File: config.mk
export PLATFORM = asap7
export DESIGN_NAME = pdm_mic_array
export DESIGN_NICKNAME = d
export VERILOG_FILES = /design/src/rtl/pdm_mic_array.sv
export SDC_FILE = /design/constraint.sdc
export NUM_CORES = 2
export LEC_CHECK = 0
export ABC_AREA = 1
export BUFFER_PORTS_ARGS = -buffer_cell BUFx2_ASAP7_75t_R
export CORE_ASPECT_RATIO = 1.2
export CORE_MARGIN = 1.2
export CORE_UTILIZATION = 30
export CORNER = TC
export CTS_CLUSTER_SIZE = 10
export DETAILED_ROUTE_END_ITERATION = 8
export MAX_ROUTING_LAYER = M5
export PLACE_DENSITY_LB_ADDON = 0.12
export SYNTH_ARGS = -nofsm -noshare
export SYNTH_HDL_FRONTEND = slang
export SYNTH_SLANG_ARGS = --single-unit
export TNS_END_PERCENT = 20
File: constraint.sdc
# times in ps, capacitances in fF
create_clock -name clk -period 3670 [get_ports clk]
set_input_delay 367 -clock clk [delete_from_list [all_inputs] [get_ports clk]]
set_output_delay 367 -clock clk [all_outputs]
set_load 5 [all_outputs]
File: src/rtl/pdm_mic_array.sv
// pdm_mic_array: multi-channel PDM microphone front end.
// One shared mic clock; each data line carries two mics, one per clock phase.
// Per channel: boxcar moving sum, decimation to audio rate, gain with saturation.
`timescale 1ns/1ps
module pdm_mic_array #(
   parameter int SAMPLE_DEPTH    = 16,
   parameter int CHANNELS        = 2,
   parameter int WINDOW_LOG2     = 9,
   parameter int INPUT_FREQUENCY = 12000000,
   parameter int FREQUENCY       = 1000000,
   parameter int DECIMATION      = 125
) (
   input  logic                             clk,
   input  logic                             rst,
   input  logic                             enable,
   input  logic [2:0]                       gain,
   output logic                             mic_clk,
   input  logic [CHANNELS/2-1:0]            mic_data,
   output logic [CHANNELS*SAMPLE_DEPTH-1:0] audio,
   output logic                             audio_valid
);

   localparam int HALF   = INPUT_FREQUENCY / (2 * FREQUENCY);
   localparam int PERIOD = 2 * HALF;
   localparam int CNT_W  = $clog2(PERIOD);
   localparam int LINES  = CHANNELS / 2;
   localparam int WIN    = 1 << WINDOW_LOG2;
   localparam int SUM_W  = WINDOW_LOG2 + 2;
   localparam int FILL_W = WINDOW_LOG2 + 1;
   localparam int SHIFT  = (SAMPLE_DEPTH >= SUM_W) ? 0 : SUM_W - SAMPLE_DEPTH;
   localparam int DEC_W  = (DECIMATION > 1) ? $clog2(DECIMATION) : 1;
   localparam int WIDE   = SAMPLE_DEPTH + 8;
   localparam logic signed [WIDE-1:0] SAT_MAX = (WIDE'(1) <<< (SAMPLE_DEPTH - 1)) - WIDE'(1);
   localparam logic signed [WIDE-1:0] SAT_MIN = ~SAT_MAX;

   logic              run;
   logic [CNT_W-1:0]  cnt;
   logic [CNT_W-1:0]  cnt_n;
   logic [LINES-1:0]  sync1;
   logic [LINES-1:0]  sync2;
   logic              cap_even;
   logic              cap_odd;
   logic [DEC_W-1:0]  dec_cnt;
   logic              pend;
   logic [FILL_W-1:0] fill_cnt;
   logic              filled;
   logic              latch;

   // Next phase count: held at 0 while stopped and for the first enabled cycle,
   // so a restart always begins at count 0 with mic_clk high.
   always_comb begin
      cnt_n = '0;
      if (enable && run)
         cnt_n = (cnt == CNT_W'(PERIOD - 1)) ? '0 : cnt + CNT_W'(1);
   end

   // Phase counter and registered mic clock (mic_clk always reflects cnt).
   always_ff @(posedge clk or posedge rst) begin
      if (rst) begin
         run     <= 1'b0;
         cnt     <= '0;
         mic_clk <= 1'b0;
      end else begin
         run     <= enable;
         cnt     <= cnt_n;
         mic_clk <= enable && (cnt_n < CNT_W'(HALF));
      end
   end

   // Two-flop synchroniser for the asynchronous PDM data lines.
   always_ff @(posedge clk or posedge rst) begin
      if (rst) begin
         sync1 <= '0;
         sync2 <= '0;
      end else begin
         sync1 <= mic_data;
         sync2 <= sync1;
      end
   end

   assign cap_even = run && (cnt == CNT_W'(HALF - 1));
   assign cap_odd  = run && (cnt == CNT_W'(PERIOD - 1));
   assign filled   = fill_cnt[WINDOW_LOG2];
   assign latch    = pend && filled && enable;

   // Decimation, fill tracking and output strobe; the odd capture closes a period.
   always_ff @(posedge clk or posedge rst) begin
      if (rst) begin
         dec_cnt     <= '0;
         pend        <= 1'b0;
         fill_cnt    <= '0;
         audio_valid <= 1'b0;
      end else begin
         pend        <= cap_odd && (dec_cnt == DEC_W'(DECIMATION - 1));
         audio_valid <= latch;
         if (cap_odd)
            dec_cnt <= (dec_cnt == DEC_W'(DECIMATION - 1)) ? '0 : dec_cnt + DEC_W'(1);
         if (cap_odd && !filled)
            fill_cnt <= fill_cnt + FILL_W'(1);
      end
   end

   for (genvar g = 0; g < CHANNELS; g++) begin : g_ch
      localparam int LINE = g / 2;
      localparam bit ODD  = (g % 2) == 1;

      logic                           cap;
      logic [WIN-1:0]                 hist;
      logic signed [SUM_W-1:0]        sum;
      logic signed [SUM_W-1:0]        sum_nxt;
      logic signed [SAMPLE_DEPTH-1:0] base;
      logic signed [WIDE-1:0]         wide_v;
      logic [SAMPLE_DEPTH-1:0]        sat;
      logic [SAMPLE_DEPTH-1:0]        out_q;

      assign cap = ODD ? cap_odd : cap_even;

      // Moving-sum update: add the new bit as +/-1, drop the oldest once the window is full.
      always_comb begin
         sum_nxt = sum;
         if (cap) begin
            sum_nxt = sync2[LINE] ? sum + SUM_W'(1) : sum - SUM_W'(1);
            if (filled)
               sum_nxt = hist[WIN-1] ? sum_nxt - SUM_W'(1) : sum_nxt + SUM_W'(1);
         end
      end

      // Window history and running sum.
      always_ff @(posedge clk or posedge rst) begin
         if (rst) begin
            hist <= '0;
            sum  <= '0;
         end else if (cap) begin
            hist <= {hist[WIN-2:0], sync2[LINE]};
            sum  <= sum_nxt;
         end
      end

      // Fit sum to sample width (sign-extend or arithmetic shift), apply gain, saturate.
      always_comb begin
         base   = SAMPLE_DEPTH'(sum >>> SHIFT);
         wide_v = WIDE'(base) <<< gain;
         if (wide_v > SAT_MAX)
            sat = SAT_MAX[SAMPLE_DEPTH-1:0];
         else if (wide_v < SAT_MIN)
            sat = SAT_MIN[SAMPLE_DEPTH-1:0];
         else
            sat = wide_v[SAMPLE_DEPTH-1:0];
      end

      // Output sample register, updated for every channel on the same strobe.
      always_ff @(posedge clk or posedge rst) begin
         if (rst)
            out_q <= '0;
         else if (latch)
            out_q <= sat;
      end

      assign audio[g*SAMPLE_DEPTH +: SAMPLE_DEPTH] = out_q;
   end

endmodule

File: asap7_excerpts/config.mk
# From asap7/config.mk (excerpt)
# A value set with ?= is a default, which the design's own settings replace.
export DONT_USE_CELLS          = *x1p*_ASAP7* *xp*_ASAP7*
export DONT_USE_CELLS          += SDF* ICG*
export IO_PLACER_H             ?= M4
export IO_PLACER_V             ?= M5
export PLACE_DENSITY ?= 0.60
export MIN_ROUTING_LAYER       ?= M2
export MIN_CLK_ROUTING_LAYER   ?= M4
export MAX_ROUTING_LAYER       ?= M7
File: asap7_excerpts/tech.lef
# From asap7/lef/asap7_tech_1x_201209.lef (excerpt)
LAYER M2
  TYPE ROUTING ;
  DIRECTION HORIZONTAL ;
  WIDTH 0.018 ;
  PITCH 0.045 0.036 ;
END M2
LAYER M3
  TYPE ROUTING ;
  DIRECTION VERTICAL ;
  PITCH 0.036 ;
  WIDTH 0.018 ;
END M3
LAYER M4
  TYPE ROUTING ;
  DIRECTION HORIZONTAL ;
  PITCH 0.048 ;
  WIDTH 0.024 ;
END M4
LAYER M5
  TYPE ROUTING ;
  DIRECTION VERTICAL ;
  PITCH 0.048 ;
  WIDTH 0.024 ;
END M5
LAYER M6
  TYPE ROUTING ;
  DIRECTION HORIZONTAL ;
  PITCH 0.064 ;
  WIDTH 0.032 ;
END M6
LAYER M7
  TYPE ROUTING ;
  DIRECTION VERTICAL ;
  PITCH 0.064 ;
  WIDTH 0.032 ;
  TYPE ROUTING ;
  DIRECTION VERTICAL ;
END M7
# From asap7/lef/asap7sc7p5t_28_R_1x_220121a.lef (excerpt)
SITE asap7sc7p5t
  CLASS CORE ;
  SIZE 0.054 BY 0.270 ;
END asap7sc7p5t
File: asap7_excerpts/setRC.tcl
# From asap7/setRC.tcl (excerpt)
# Resistance in kohm and capacitance in fF, per um of wire. Final timing uses extracted values instead.
set_layer_rc -layer M2 -resistance 4.62311E-02 -capacitance 1.84542E-01
set_layer_rc -layer M3 -resistance 3.63251E-02 -capacitance 1.53955E-01
set_layer_rc -layer M4 -resistance 2.03083E-02 -capacitance 1.89434E-01
set_layer_rc -layer M5 -resistance 1.93005E-02 -capacitance 1.71593E-01
set_layer_rc -layer M6 -resistance 1.18619E-02 -capacitance 1.76146E-01
set_layer_rc -layer M7 -resistance 1.25311E-02 -capacitance 1.47030E-01
set_wire_rc -signal -resistance 3.23151E-02 -capacitance 1.73323E-01
set_wire_rc -clock -resistance 5.13971E-02 -capacitance 1.44549E-01
File: asap7_excerpts/cells.lib
/* Excerpt of the cell library that the flow read, with its values unchanged. It holds, for a
   selection of cell families, the type with the most instances after synthesis. Some cells of the
   worst setup path after synthesis are included. Some of that path's arcs have their delay table,
   in full. Where several tables fit an arc's edges, the slowest sets its delay; tables that set no
   delay on this path are left out. The other tables are samples, cut to their first index points.
   Units and nominal conditions, the same in each file, are given once. Other cells, attributes and
   tables are omitted. */
/* asap7/lib/NLDM/asap7sc7p5t_AO_RVT_TT_nldm_211120.lib.gz */
library (asap7sc7p5t_AO_RVT_TT_nldm_211120) {
  delay_model : table_lookup;
  capacitive_load_unit (1,ff);
  leakage_power_unit : "1pW";
  time_unit : "1ps";
  voltage_unit : "1V";
  input_threshold_pct_fall : 50;
  input_threshold_pct_rise : 50;
  nom_temperature : 25;
  nom_voltage : 0.7;
  output_threshold_pct_fall : 50;
  output_threshold_pct_rise : 50;
  slew_lower_threshold_pct_fall : 10;
  slew_lower_threshold_pct_rise : 10;
  slew_upper_threshold_pct_fall : 90;
  slew_upper_threshold_pct_rise : 90;
  operating_conditions (PVT_0P7V_25C) {
    process : 1;
    temperature : 25;
    voltage : 0.7;
  }
  lu_table_template (delay_template_7x7_x1) {
    variable_1 : input_net_transition;
    variable_2 : total_output_net_capacitance;
  }
  cell (AO21x1_ASAP7_75t_R) {
    area : 0.08748;
    leakage_power () {
      value : 121.333;
    }
    pin (Y) {
      direction : output;
      function : "(A1 * A2) + (B)";
      max_capacitance : 46.08;
      timing () {
        related_pin : "B";
        timing_sense : positive_unate;
        timing_type : combinational;
        when : "(!A1 * A2)";
        cell_rise (delay_template_7x7_x1) {
          index_1 ("5, 10, 20, 40, 80, 160, 320");
          index_2 ("0.72, 1.44, 2.88, 5.76, 11.52, 23.04, 46.08");
          values ( \
            "13.7514, 16.8361, 22.6744, 34.1131, 56.8478, 102.229, 192.947", \
            "15.5146, 18.6053, 24.4576, 35.9069, 58.6537, 104.035, 194.757", \
            "18.483, 21.5831, 27.4473, 38.9215, 61.6826, 107.088, 197.803", \
            "22.6296, 25.7789, 31.7062, 43.225, 65.9805, 111.4, 202.116", \
            "28.2606, 31.4882, 37.377, 48.9099, 71.7842, 117.224, 207.939", \
            "35.554, 38.9825, 44.9759, 56.4801, 79.2972, 124.937, 215.767", \
            "44.4972, 48.3504, 54.6345, 66.1689, 88.9844, 134.457, 225.524" \
          );
        }
      }
    }
    pin (A1) {
      direction : input;
      capacitance : 0.556025;
      rise_capacitance : 0.556025;
      fall_capacitance : 0.547479;
    }
    pin (A2) {
      direction : input;
      capacitance : 0.57002;
      rise_capacitance : 0.57002;
      fall_capacitance : 0.56961;
    }
    pin (B) {
      direction : input;
      capacitance : 0.570737;
      rise_capacitance : 0.56451;
      fall_capacitance : 0.570737;
    }
  }
}
/* asap7/lib/NLDM/asap7sc7p5t_INVBUF_RVT_TT_nldm_220122.lib.gz */
library (asap7sc7p5t_INVBUF_RVT_TT_nldm_211120) {
  lu_table_template (delay_template_7x7_x1) {
    variable_1 : input_net_transition;
    variable_2 : total_output_net_capacitance;
  }
  cell (BUFx2_ASAP7_75t_R) {
    area : 0.0729;
    pin (Y) {
      direction : output;
      function : "A";
      max_capacitance : 92.16;
      timing () {
        related_pin : "A";
        timing_sense : positive_unate;
        timing_type : combinational;
        cell_fall (delay_template_7x7_x1) {
          index_1 ("5, 10, 20, 40, 80, 160, 320");
          index_2 ("1.44, 2.88, 5.76, 11.52, 23.04, 46.08, 92.16");
          values ( \
            "18.469, 21.5177, 26.7805, 36.4587, 55.2937, 92.8053, 167.651", \
            "20.1543, 23.2247, 28.4881, 38.1668, 57.0363, 94.5265, 169.396", \
            "23.8343, 26.8191, 32.0155, 41.7962, 60.6564, 98.2173, 173.081", \
            "30.2713, 33.4216, 38.7057, 48.4234, 67.1997, 104.667, 179.54", \
            "39.1506, 42.5447, 48.1008, 57.9234, 76.8625, 114.324, 189.127", \
            "51.4428, 55.2048, 61.1634, 71.2342, 90.1515, 127.804, 202.553", \
            "67.8243, 72.1925, 78.8022, 89.4095, 108.375, 145.638, 220.33" \
          );
        }
      }
    }
    pin (A) {
      direction : input;
      capacitance : 0.534279;
      rise_capacitance : 0.534279;
      fall_capacitance : 0.53423;
    }
  }
  cell (INVx1_ASAP7_75t_R) {
    area : 0.04374;
    leakage_power () {
      value : 51.1588;
    }
    pin (Y) {
      direction : output;
      function : "!A";
      max_capacitance : 46.08;
    }
    pin (A) {
      direction : input;
      capacitance : 0.619928;
      rise_capacitance : 0.619928;
      fall_capacitance : 0.619647;
    }
  }
}
/* asap7/lib/NLDM/asap7sc7p5t_SEQ_RVT_TT_nldm_220123.lib */
library (asap7sc7p5t_SEQ_RVT_TT_nldm_220123) {
  power_lut_template (passive_power_template_7x1) {
    variable_1 : input_transition_time;
  }
  cell (DFFASRHQNx1_ASAP7_75t_R) {
    area : 0.37908;
    leakage_power () {
      value : 288.555;
    }
    pin (QN) {
      direction : output;
      function : "IQN";
      max_capacitance : 46.08;
    }
    pin (CLK) {
      direction : input;
      capacitance : 0.462899;
      rise_capacitance : 0.462899;
      fall_capacitance : 0.461096;
      internal_power () {
        when : "(!D * !RESETN * !SETN * !QN)";
        rise_power (passive_power_template_7x1) {
          index_1 ("5, 10");
          values ( \
            "0.267014, 0.264108" \
          );
        }
      }
    }
    pin (D) {
      direction : input;
      capacitance : 0.561679;
      rise_capacitance : 0.561679;
      fall_capacitance : 0.558755;
    }
    pin (RESETN) {
      direction : input;
      capacitance : 0.73979;
      rise_capacitance : 0.73979;
      fall_capacitance : 0.737324;
    }
    pin (SETN) {
      direction : input;
      capacitance : 1.07945;
      rise_capacitance : 1.07724;
      fall_capacitance : 1.07945;
    }
    ff (IQN,IQNN) {
      clear : "!SETN";
      clocked_on : "CLK";
      next_state : "!D";
      preset : "!RESETN";
    }
  }
}
Use of the excerpt's cells after synthesis
{"cell_type": "DFFASRHQNx1", "count": 1105, "total_area_um2": 418.883}
{"cell_type": "INVx1", "count": 881, "total_area_um2": 38.535}
{"cell_type": "AO21x1", "count": 869, "total_area_um2": 76.020}
{"cell_type": "BUFx2", "count": 321, "total_area_um2": 23.401}
{"cell_type": "other types (35)", "count": 1736, "total_area_um2": 167.306}
{"cell_type": "total", "count": 4912, "total_area_um2": 724.145}

Cell delays on the worst setup path before layout
No wires, ideal clock.
{"block": "synth_launch", "path_kind": "in2reg", "input_arrival_ps": 367.0}
{"cell_type": "BUFx2", "pins": "A to Y", "edge_in_out": "rise to rise", "input_slew_ps": 0.0, "fanout": 9, "load_cap_fF": 4.84, "cell_delay_ps": 22.8}
{"cell_type": "INVx1", "pins": "A to Y", "edge_in_out": "rise to fall", "input_slew_ps": 25.0, "fanout": 2, "load_cap_fF": 1.10, "cell_delay_ps": 12.8}
{"cell_type": "BUFx2", "pins": "A to Y", "edge_in_out": "fall to fall", "input_slew_ps": 13.7, "fanout": 10, "load_cap_fF": 6.11, "cell_delay_ps": 30.4}
{"cell_type": "NOR2x1", "pins": "B to Y", "edge_in_out": "fall to rise", "input_slew_ps": 24.8, "fanout": 1, "load_cap_fF": 0.56, "cell_delay_ps": 12.3}
{"cell_type": "AO21x1", "pins": "B to Y", "edge_in_out": "rise to rise", "input_slew_ps": 15.1, "fanout": 2, "load_cap_fF": 1.13, "cell_delay_ps": 18.8}
{"cell_type": "AO21x1", "pins": "A1 to Y", "edge_in_out": "rise to rise", "input_slew_ps": 14.9, "fanout": 2, "load_cap_fF": 1.54, "cell_delay_ps": 22.7}
{"cell_type": "AO21x1", "pins": "A1 to Y", "edge_in_out": "rise to rise", "input_slew_ps": 18.5, "fanout": 2, "load_cap_fF": 1.15, "cell_delay_ps": 21.7}
{"cell_type": "OA21x2", "pins": "A2 to Y", "edge_in_out": "rise to rise", "input_slew_ps": 14.7, "fanout": 2, "load_cap_fF": 1.58, "cell_delay_ps": 23.8}
{"cell_type": "NOR2x1", "pins": "B to Y", "edge_in_out": "rise to fall", "input_slew_ps": 13.2, "fanout": 5, "load_cap_fF": 5.36, "cell_delay_ps": 25.6}
{"cell_type": "BUFx2", "pins": "A to Y", "edge_in_out": "fall to fall", "input_slew_ps": 44.6, "fanout": 10, "load_cap_fF": 10.99, "cell_delay_ps": 48.6}
{"cell_type": "AOI22x1", "pins": "A1 to Y", "edge_in_out": "fall to rise", "input_slew_ps": 41.2, "fanout": 1, "load_cap_fF": 0.56, "cell_delay_ps": 21.3}
{"block": "synth_capture", "arrival_ps": 627.7, "t_required_ps": 3642.5, "path_slack_ps": 3014.8}

==> results.yml <==
pwr:
  p_comb_frac: 0.045
  p_sw_uw: 173
  power.internal_uw: 523
  vdd_drop_max_uv: 516
  p_leak_uw: 0.615
  p_sw_frac: 0.248
  pwr-share-seq: 0.285
  clockPowerShare: 0.671
  p_total_uw: 696
  p_per_area_nw_per_um2: 842
worst_setup_path:
  crit_type: "reg2reg"
  slowest_stage: "BUFx3"
  start_kind: "register"
  cp_data_required_time_ps: 3750
  path_buf_inv: 4
  cp_cell_sequence: "NOR2x1 > AND3x2 > BUFx3 > BUFx3 > BUFx3 > BUFx3 > OA21x2"
  r2r_start: "cnt[0]"
  critPathTopFamily: "buffers and inverters"
  crit_path_frequent_cell: "BUFx3"
  crit_arrival_ps: 810
  critPathCaptureType: "register"
  cp-startpoint: "cnt[0]"
  max_stage_delay_ps: 108
  crit_path_max_fanout: 63
clocking:
  postCtsSetupRepairBufs: 0
  postCtsHoldBufs: 0
  cts.clk_slew.worst_paths_ps: 11
  clk-insertion-delay-late_ps: 109
  cts-resized-gates: 0
  cts_tree: "built"
  clkSinkCount: 1105
  cts-root-buf: "BUFx16f"
  htreeDepth: 3
  clockBufferDepth: 3
  numCtsBuffers: 120
yosys:
  synth.area.top_cells: "DFFASRHQNx1, AO21x1, AND3x1"
  seq_area_frac_synth: 0.578
  yosysWarnings: 1
  synth_common_cells: "DFFASRHQNx1, INVx1, AO21x1"
  synthArstFlopShare: 1.00
  netlist_area_um2: 724
  syn_inst: 4912
  ys_types: 39
  synth_most_common_cell: "DFFASRHQNx1"
  ys_ff_latch: 1105
  synth_top_flop_cell: "DFFASRHQNx1"
  avgSynthCellArea_um2: 0.147
  yosys.area.top_type: "DFFASRHQNx1"
  synth_top_area_share: 0.578
layout:
  n_fill_cell: 11400
  n_antenna_cell: 0
  areaGrowthSynthToFinish_pct: 14.2
  fin_cells: 6396
  finalNetCount: 5904
  drive_above_1_share: 0.102
min_path:
  hold_class: "reg2reg"
  hold_path_startpoint: "sync1"
detailed_routing:
  routed_wl_mm: 11.8
  avgRoutedWirePerCell_um: 1.85
  vias: 42000
  ant_nets: 0
  first_iter_violations: 1121
  first_pass_iters: 4
  drc_errors: 0
  via_per_inst: 6.57
floorplanning:
  die_area_um2: 2660
  rows: 198
  coreArea_um2: 2390
  die_w_um: 47.2
  num_io_pins: 41
  die_height_um: 56.2
  start_util: 0.303
sta:
  min_period_ps: 730
  slew_violations: 158
  hold_violations: 0
  tightest_slew_ps: 377
  setup_violations: 0
  fin_tns_setup_ps: 0
  fmax_ghz: 1.37
  slew-limit-headroom: -0.178
  period_share: 0.199
  rsz0062_at_grt: "false"
  skew_ps: 16.1
  setup_slack_ps: 2940
global_route:
  grt_use_total: 0.0700
  grt_max_degree: 193
  grt_pass1_vias: 40400
  grt_pass1_wl_mm: 19.8
  gr-total-overflow: 0
placement:
  gp_congestion: 0.549
  dpl.hpwl_mm: 6.15
  dp_cells: 6266
  port_buffers: 40
  pre_cts_slack_ps: 2894
outcome:
  violations: "max-slew violations"
  outcome: "finished, violations left"
run:
  maxCapViolCount: 0
[sequential cells by signal (all words and copies together) (netlist names)]
register,cells
sync2,1
fill_cnt,10
run,1
sync1,1
g_ch.out_q,32
g_ch.sum,22
dec_cnt,7
audio_valid,1
cnt,4
mic_clk,1
g_ch.hist,1024
pend,1
[layer usage]
layer / vias up / routed length [um] / GRT usage
M7: - / 0 / -
M6: 0 / 0 / -
M5: 0 / 272 / 0.0124
M4: 186 / 512 / 0.0102
M3: 830 / 5760 / 0.108
M2: 24800 / 5270 / 0.133
M1: 16300 / - / -
[per-stage QoR]
| step | util | hold WS (ps) | cell area [um^2] |
|---|---|---|---|
| 2_1_floorplan | - | 46.6 | 772 |
| 3_3_place_gp | 0.322 | 53.3 | 771 |
| 3_5_place_dp | 0.322 | 52.8 | 772 |
| 4_1_cts | 0.345 | 50.6 | 826 |
| 5_1_grt | 0.345 | 51.1 | 827 |
| 6_report | 0.345 | 49.1 | 827 |
[cell families (layout without fill, tap and decap cells)]
kind of cell,Yosys count,after routing,share of synthesized area
xor gates and xnor gates,68,68,0.0152
AOI/OAI and AO/OA,1287,1287,0.168
adders and majority gates,6,6,0.00139
and+or+nand+nor,1235,1235,0.150
buffers and inverters,1210,1094,0.0867
other,1,1105,0.0000604
DFF,1105,1105,0.578
[worst paths after layout]
check	to	slack, ps	cells after the start
setup / recovery	g_ch[1].hist[441]	2940	7
hold / removal	sync2	49	1
setup reg to reg	g_ch[1].hist[441]	2940	7
hold reg to reg	sync2	49	1
max in group asynchronous	g_ch[0].hist[293]	2967	5
min in group asynchronous	g_ch[1].hist[209]	281	2
[power groups by stage]
stage	Sequential, uW	Clock, uW	Combinational [uW]
2_1_floorplan	203	0	27.8
3_3_place_gp	202	0	31.5
3_5_place_dp	202	0	31.5
4_1_cts	198	477	31.6
5_1_grt	198	490	34.0
6_report	198	467	31.3
[placed cells by master (no fill, tap or decap), types with 43 or more instances in the layout]
master | Yosys | routed
AND3x1 | 529 | 528
OA21x2 | 283 | 283
XOR2x2 | 49 | 49
OAI21x1 | 43 | 43
INVx1 | 881 | 879
AOI21x1 | 45 | 45
TIEHIx1 | 1 | 1105
AO21x1 | 869 | 869
BUFx24 | 0 | 115
DFFASRHQNx1 | 1105 | 1105
NOR2x1 | 334 | 334
NAND2x1 | 323 | 323
[final cells by class]
class | instances | area [um^2] | share of cell area
sequential | 1105 | 419 | 0.507
multi-input combinational | 2596 | 242 | 0.293
clock buffer | 120 | 51.4 | 0.0622
tie | 1105 | 48.3 | 0.0585
inverter | 885 | 38.9 | 0.0470
tap | 496 | 14.5 | 0.0175
timing repair buffer | 81 | 9.42 | 0.0114
clock inverter | 8 | 2.80 | 0.00339
(Power assumes the default switching activity.)
